File: config.mk
export PLATFORM = ihp-sg13g2
export DESIGN_NAME = inst_ram_loader
export DESIGN_NICKNAME = d
export VERILOG_FILES = /design/src/rtl/inst_ram_loader.sv
export SDC_FILE = /design/constraint.sdc
export NUM_CORES = 2
export LEC_CHECK = 0
export ABC_AREA = 1
export BUFFER_PORTS_ARGS = -buffer_cell sg13g2_buf_2
export CORE_MARGIN = 20
export CORE_UTILIZATION = 51
export CTS_CLUSTER_SIZE = 8
export DETAILED_ROUTE_END_ITERATION = 10
export GPL_ROUTABILITY_DRIVEN = 0
export PLACE_DENSITY = 0.72
export SYNTH_ARGS = -nofsm -noshare
export SYNTH_HDL_FRONTEND = slang
export SYNTH_SLANG_ARGS = --single-unit
File: constraint.sdc
create_clock -name clk -period 33.5 [get_ports clk]
set_input_delay 0 -clock clk [delete_from_list [all_inputs] [get_ports clk]]
set_output_delay 0 -clock clk [all_outputs]
set_load 0.02 [all_outputs]
File: src/rtl/inst_ram_loader.sv
// Writable 64-word instruction memory loaded from a byte stream (header = word count,
// then big-endian words written from address 0). Combinational fetch returns NOP while busy.
module inst_ram_loader #(
  parameter int ADDR_W = 6,
  parameter int WORD_W = 32
) (
  input  logic              clk,
  input  logic              rst,
  input  logic [7:0]        rx_data,
  input  logic              rx_valid,
  output logic              rx_ready,
  input  logic [ADDR_W-1:0] a,
  output logic [WORD_W-1:0] inst,
  output logic              busy,
  output logic              done,
  output logic [ADDR_W-1:0] wr_addr
);
  localparam int DEPTH = 1 << ADDR_W;
  localparam int REM_W = ADDR_W + 1;

  typedef enum logic [1:0] {IDLE, LOAD, WRITE, DONE} state_t;

  state_t              state_q, state_d;
  logic [ADDR_W-1:0]   wr_addr_q, wr_addr_d;
  logic [1:0]          cnt_q, cnt_d;
  logic [REM_W-1:0]    rem_q, rem_d;
  logic [WORD_W-1:0]   word_q, word_d;
  logic                mem_we;
  logic [WORD_W-1:0]   mem_q [DEPTH];

  wire xfer = rx_valid && rx_ready;

  always_comb begin
    state_d   = state_q;
    wr_addr_d = wr_addr_q;
    cnt_d     = cnt_q;
    rem_d     = rem_q;
    word_d    = word_q;
    mem_we    = 1'b0;
    rx_ready  = 1'b0;
    case (state_q)
      IDLE: begin
        rx_ready = 1'b1;
        if (xfer && rx_data != 8'd0) begin
          // Headers beyond the memory depth are clamped to a full-memory load
          rem_d     = (rx_data > 8'(DEPTH)) ? REM_W'(DEPTH) : REM_W'(rx_data);
          wr_addr_d = '0;
          cnt_d     = '0;
          state_d   = LOAD;
        end
      end
      LOAD: begin
        rx_ready = 1'b1;
        if (xfer) begin
          word_d = {word_q[WORD_W-9:0], rx_data};
          cnt_d  = cnt_q + 2'd1;
          if (cnt_q == 2'd3) state_d = WRITE;
        end
      end
      WRITE: begin
        mem_we    = 1'b1;
        wr_addr_d = wr_addr_q + ADDR_W'(1);
        rem_d     = rem_q - REM_W'(1);
        state_d   = (rem_q == REM_W'(1)) ? DONE : LOAD;
      end
      DONE: state_d = IDLE;
      default: state_d = IDLE;
    endcase
  end

  always_ff @(posedge clk or posedge rst) begin
    if (rst) begin
      state_q   <= IDLE;
      wr_addr_q <= '0;
      cnt_q     <= '0;
      rem_q     <= '0;
      word_q    <= '0;
    end else begin
      state_q   <= state_d;
      wr_addr_q <= wr_addr_d;
      cnt_q     <= cnt_d;
      rem_q     <= rem_d;
      word_q    <= word_d;
    end
  end

  // Reset clears the whole program so a half-loaded image can never be fetched
  always_ff @(posedge clk or posedge rst) begin
    if (rst) begin
      for (int i = 0; i < DEPTH; i++) mem_q[i] <= '0;
    end else if (mem_we) begin
      mem_q[wr_addr_q] <= word_q;
    end
  end

  assign busy    = (state_q != IDLE);
  assign done    = (state_q == DONE);
  assign wr_addr = wr_addr_q;
  assign inst    = busy ? '0 : mem_q[a];
endmodule

# Word-level counts from Yosys, hierarchy flattened

Cells that the tools add are included.

Add/subtract/negate cells: 3
Order comparisons: 4
Equality and inequality tests: 8
Mux-type cells: 22
Bitwise gates (word level): 2
Reduce and logical (&&, ||, !) cells: 13

Operator list:

| operator                                                               | count |
|---|---|
| 2048-bit bitwise mux                                                   | 1 |
| 32-bit binary-select mux with 6-bit select                             | 1 |
| 32-bit demux with 6-bit select                                         | 1 |
| 32-bit two-way mux                                                     | 4 |
| 7-bit >= comparator (second input constant)                            | 2 |
| 7-bit two-way mux                                                      | 2 |
| 6-bit inverter with 7-bit output                                       | 2 |
| 7-bit case mux with 2 select lines                                     | 1 |
| 2-bit two-way mux                                                      | 6 |
| 6-bit case mux with 2 select lines                                     | 1 |
| 8-bit by 7-bit > comparator with 1-bit output (second input constant)  | 1 |
| 2-bit case mux with 4 select lines                                     | 1 |
| 8-bit nonzero test                                                     | 1 |
| 7-bit by 1-bit equality test with 1-bit output (second input constant) | 1 |
| 7-bit by 1-bit < comparator with 1-bit output (second input constant)  | 1 |
| 7-bit by 1-bit subtractor with 7-bit output (second input constant)    | 1 |
| 6-bit by 1-bit adder with 6-bit output (second input constant)         | 1 |
| 2-bit equality test (second input constant)                            | 3 |
| 6-bit two-way mux                                                      | 1 |
| 2-bit inequality test (second input constant)                          | 3 |
| 3-bit AND reduction                                                    | 2 |
| 2-bit nonzero test                                                     | 3 |
| 2-bit case mux with 2 select lines                                     | 1 |
| 2-bit AND reduction                                                    | 2 |
| other kinds (6)                                                        | 9 |

Register bits: 2097
Bits of input ports: 17
Output and inout port bits: 41
Word-level logic and storage cells: 121

# Depth between registers and ports, before layout

Word-level depth: 7
Mapped depth: 14
Mapped depth without buffers: 11

# Worst setup path before layout

Ideal clock, no wire load.

Path kind: register to register
From: register state_q[1]
To: register mem_q[1312] in the netlist's numbering
Setup time: 0.128 ns
Data arrival time: 1.112 ns
Data required time: 33.372 ns
Setup slack: 32.259 ns
Stages on the path, launching flop included: 14
Path buffers: 5
Clock period less this slack: 1.241 ns
Path through: dfrbpq_1 buf_16 inv_8 nor2_2 buf_8 inv_8 nor2_2 inv_4 nor3_2 buf_8 nand2_2 buf_8 buf_16 o21ai_1

Longest elaborated chain between the ends: 2

Ends and longest elaborated chain:

| item                           | line | source |
|---|---|---|
| start: declaration             | 23   | `state_t state_q, state_d;` |
| start signal: assignment       | 79   | `state_q <= state_d;` |
| 2-bit equality test            | 41   | `case (state_q)` |
| 1-bit two-way mux              | 41   |  |
| end signal: indexed assignment | 92   | `mem_q[wr_addr_q] <= word_q;` |
| end: declaration               | 29   | `logic [WORD_W-1:0] mem_q [DEPTH];` |

No other way between the ends.
A chain may end at the register's enable or synchronous reset.

# Final worst setup path

From: input a[2]
To: output inst[29]

Longest elaborated chain between the ends: 5

Ends and longest elaborated chain:

| item                                                   | line | source |
|---|---|---|
| start: declaration                                     | 12   | `input logic [ADDR_W-1:0] a,` |
| 6-bit inverter with 7-bit output (not written as such) | 99   | `assign inst = busy ? '0 : mem_q[a];` |
| 32-bit binary-select mux with 6-bit select             | 99   |  |
| 32-bit two-way mux (not written as such) (2 in a row)  | 99   |  |
| 32-bit two-way mux                                     | 99   |  |
| end: declaration                                       | 13   | `output logic [WORD_W-1:0] inst,` |

No other way between the ends. The select of a mux whose other input is x is not followed.

==> impl_summary.md <==
Timing
The routed design could run at a clock period as short as 4.043 ns. The period utilization is 12.07%. The final-layout worst hold slack is 0.1567 ns.

The final setup slack of the worst path is 29.46 ns. In this run the tightest slew margin relative to its limit is 44.77%. The number of failing setup endpoints in the final timing report is 0. The achievable clock frequency is 0.2474 GHz. Between clock sinks in the finished design, the worst skew comes to 0.01662 ns. The count of final hold-check violations is 0.

After routing, the total negative slack on setup checks comes to 0 ns. Setup repair after global routing left no endpoint under its margin. The final max-slew violation count is 0.

At the pin with the least slew margin, the transition time is 1.385 ns. The max-fanout violation count was 1.

Route
The final wirelength is 448.2 mm. The total routed wire length on the Metal2 layer is 216.7 mm. The pre-antenna-repair detailed-routing pass consisted of 7 iterations. The number of vias after detailed routing is 92,770.

After detailed routing, the Metal3 layer carries 201.1 mm of wire. The wire length on Metal4 is 29.33 mm. The post-detailed-route wirelength per cell is 33.45 µm. The first routing iteration left 6,981 violations. The count of nets left with antenna violations after detail routing is 0. The number of DRC violations after detailed routing is 0. Using the TritonRoute via totals, the vias-per-cell ratio works out to 6.923.

CTS
The CTS sink count is 2,097. The number of instances resized during post-cts repair is 0. The buffer type at the clock tree root is sg13g2_buf_16. TritonCTS built the clock tree. In this run the deepest clock path goes through 4 buffers. The worst-skew pair later-pin latency is 0.47 ns. The clock-pin slew on the worst setup and hold paths is 0.02 ns. The H-tree was split into 6 levels. Counting the buffers created by CTS gives 344.

GRT
The global-route wire length before repair is 670.7 mm. The global router's overall resource usage is 12.61%. Global routing finished with a remaining overflow of 0. Entering global routing, the biggest net connects 17 pins. The number of global-route vias before repair was 89,160. The number of antenna violations at the first check in global routing came to 2.

Die
The I/O pin count is 58. The row count is 164. The width of the die is 663.3 µm. The starting utilization of the core area is 51.30%.

The area of the die is 0.4399 mm². The design received a total of 0 well taps at floorplan. The total area inside the core boundary comes to 0.3862 mm². Measured along the y axis, the die boundary spans 663.3 µm.

Run status
The final reports fail on max-fanout violations. The flow ran to the end, but the final reports show violations.

Finish
The final cell count without fillers is 13,400. The diode insertion count for antenna repair is 0. The count of filler cells inserted in the layout is 20,730.

The post-route netlist has 6.217% of its cells at a drive strength greater than 1. Compared with the post-synthesis result, the final layout area differs by 5.542%. In the final design database the tool counted 13,400 nets.

Setup path
On the critical path, the stage with the largest delay is an instance of sg13g2_buf_1. Traced cell by cell, the critical path runs through buf_2 -> buf_1 -> buf_1 -> buf_1 -> buf_1 -> buf_1 -> buf_1 -> buf_1 -> buf_1 -> buf_1 -> buf_1 -> buf_1 -> buf_1 -> buf_1 -> buf_1 -> nor2_1 -> nand3b_1 -> nand3_1 -> nand3_1 -> nand3_1 -> nand3_1 -> a21oi_1 -> buf_2. Of all nets on the critical path, the largest fanout is 8. For the worst setup path, the data required time is 33.50 ns. The endpoint of the lowest-slack register-to-register path is mem_q[1461]$_DFFE_PP0P_. The class of the most critical setup path is input port to output pin. The largest single stage delay on the critical path is 0.31 ns. The cell occurring most often along the worst timing path is sg13g2_buf_1. The worst setup path is captured at an output pin. The startpoint of the worst register-to-register path is wr_addr[4]$_DFFE_PP0P_. In this run the worst setup path begins at a[2].

The combined buffer and inverter count along the critical path is 16. The reg-to-reg setup timing slack is 30.22 ns. The cell family contributing the most delay on the critical path is buffers and inverters. The critical path endpoint is inst[29].

The worst register-to-register path has a depth of 9. The data arrival time of the critical path is 4.04 ns. The total number of cells along the worst setup path is 23. The type of origin of the critical path is an input port.

Pwr
The design draws 6.949 mW. The power per cell area is 33.23 mW/mm². The reported leakage power is 12,330 nW. The worst-case IR drop observed on VDD is 0.002852 V.

Synthesis
The number of warnings issued by yosys is 1. The net count after synthesis is 12,200. After synthesis, the netlist uses 31 different library cells. Counting every instance in the synthesized netlist gives 12,180. In this run the mean area of a mapped cell was 16.27 µm². The cell area after synthesis is 0.1981 mm².

The synthesis-stage register bit count is 2,097. The largest total area in the synthesized netlist belongs to sg13g2_dfrbpq_1. The share of the Yosys chip area taken by registers is 51.85%. For this run, the leading register cell type out of synthesis is sg13g2_dfrbpq_1. Of the post-synthesis cell area, the dominant cell type holds 51.85%. The most repeated cell in the gate-level netlist after synthesis is sg13g2_nand2_1. After synthesis, the cell types taking the most area are sg13g2_dfrbpq_1 (52%), sg13g2_nand2_1 (11%), sg13g2_o21ai_1 (10%), sg13g2_nand3_1 (5.6%), sg13g2_buf_8 (4.7%). By count the netlist is led by sg13g2_nand2_1 (2,943), sg13g2_o21ai_1 (2,276), sg13g2_dfrbpq_1 (2,097).

Run
The tool flagged a number of max-cap violations equal to 0.

Placement
The number of port buffers is 57. The worst slack at placement is 29.59 ns. Including well taps, the total number of placed cells is 13,010. After legalization and detailed placement, the total HPWL measured 336.8 mm.

Min path
In this run the worst hold path is classified as input port to flip-flop.
## worst min path at each step
stage,startpoint,end,slack (ns),cells after the start
floorplan,rx_data[0],word_q[0]$_DFFE_PP0P_,0.1,2
global placement,rx_data[7],word_q[7]$_DFFE_PP0P_,0.20,3
detailed placement,rx_data[4],word_q[4]$_DFFE_PP0P_,0.20,3
CTS,rx_data[1],word_q[1]$_DFFE_PP0P_,0.005,4
global route,rx_data[1],word_q[1]$_DFFE_PP0P_,0.008,4
finish,rx_data[1],word_q[1]$_DFFE_PP0P_,0.16,4
## cell families (layout without fill, tap and decap cells)
logic type	after synthesis	after routing	share of synthesized area, %
simple gates	5726	5726	24.01
compound gates	2671	2671	12.25
flops	2097	2097	51.85
buf+inv	1683	2902	11.86
xor+xnor	3	3	0.02198
## tightest hold or removal path, delay by kind of cell
family | cells | cell delay (ns)
buf+inv | 2 | 0.47
compound gates | 1 | 0.05
simple gates | 1 | 0.06
## flip-flops by register name, indices dropped and copies added (netlist names)
name and cells:
word_q 32, cnt_q 2, mem_q 2048, state_q 2
wr_addr 6, rem_q 7
## per-stage QoR
step | util (%) | area, µm²
global route | 54.14 | 209100
CTS | 54.14 | 209100
floorplan | - | 198100
finish | 54.14 | 209100
global placement | 49.74 | 192100
detailed placement | 49.74 | 192100
## metal layers
metal / global-route usage, % / up-vias / share of wire, %
Metal3: 20.39 / 4034 / 45
Metal2: 30.42 / 44720 / 48
Metal5: 0.07065 / - / 0.25
Metal1: - / 43940 / -
Metal4: 0.4785 / 70 / 6.5
## cell type report
cell class / count / area (µm²) / area share, %
Multi-Input combinational cell: 8400 / 71890 / 34.38
Clock inverter: 1 / 5.443 / 0.002603
Sequential cell: 2097 / 102700 / 49.13
Clock buffer: 366 / 16600 / 7.940
Inverter: 505 / 2814 / 1.346
Timing Repair Buffer: 2030 / 15050 / 7.200
## placed cells by master, fill, tap and decap left out
| cell | n |
|---|---|
| sg13g2_nor2_1 | 280 |
| sg13g2_nand3_1 | 1223 |
| sg13g2_nand4_1 | 1 |
| sg13g2_nor3_1 | 36 |
| sg13g2_nor2b_1 | 33 |
| sg13g2_nor4_1 | 1 |
| sg13g2_buf_16 | 366 |
| sg13g2_inv_1 | 492 |
| sg13g2_and2_1 | 8 |
| sg13g2_xnor2_1 | 3 |
| sg13g2_nand2_1 | 2943 |
| sg13g2_nor3_2 | 3 |
| sg13g2_nand2_2 | 385 |
| sg13g2_buf_2 | 57 |
| sg13g2_inv_8 | 3 |
| sg13g2_inv_2 | 9 |
| sg13g2_a21oi_1 | 381 |
| sg13g2_a21oi_2 | 1 |
| sg13g2_nand2b_1 | 604 |
| sg13g2_a221oi_1 | 2 |
| sg13g2_dlygate4sd3_1 | 24 |
| sg13g2_a21o_1 | 6 |
| sg13g2_nand3b_1 | 202 |
| sg13g2_o21ai_1 | 2276 |
| sg13g2_a22oi_1 | 5 |
| sg13g2_buf_1 | 1949 |
| sg13g2_nor2b_2 | 2 |
| sg13g2_dfrbpq_1 | 2097 |
| sg13g2_inv_4 | 2 |
| sg13g2_nor2_2 | 5 |
## timing repair
action	4_1_cts	5_1_grt
endpoints found under the hold margin	46	0
hold buffers	24	0
setup buffers	0	0
## where the power goes
part | internal, mW | switching (mW)
Sequential | 3.69 | 0.0756
Clock | 1.59 | 0.797
Combinational | 0.217 | 0.573
Total | 5.49 | 1.45
No activity file was read; power rests on OpenSTA's default activity.
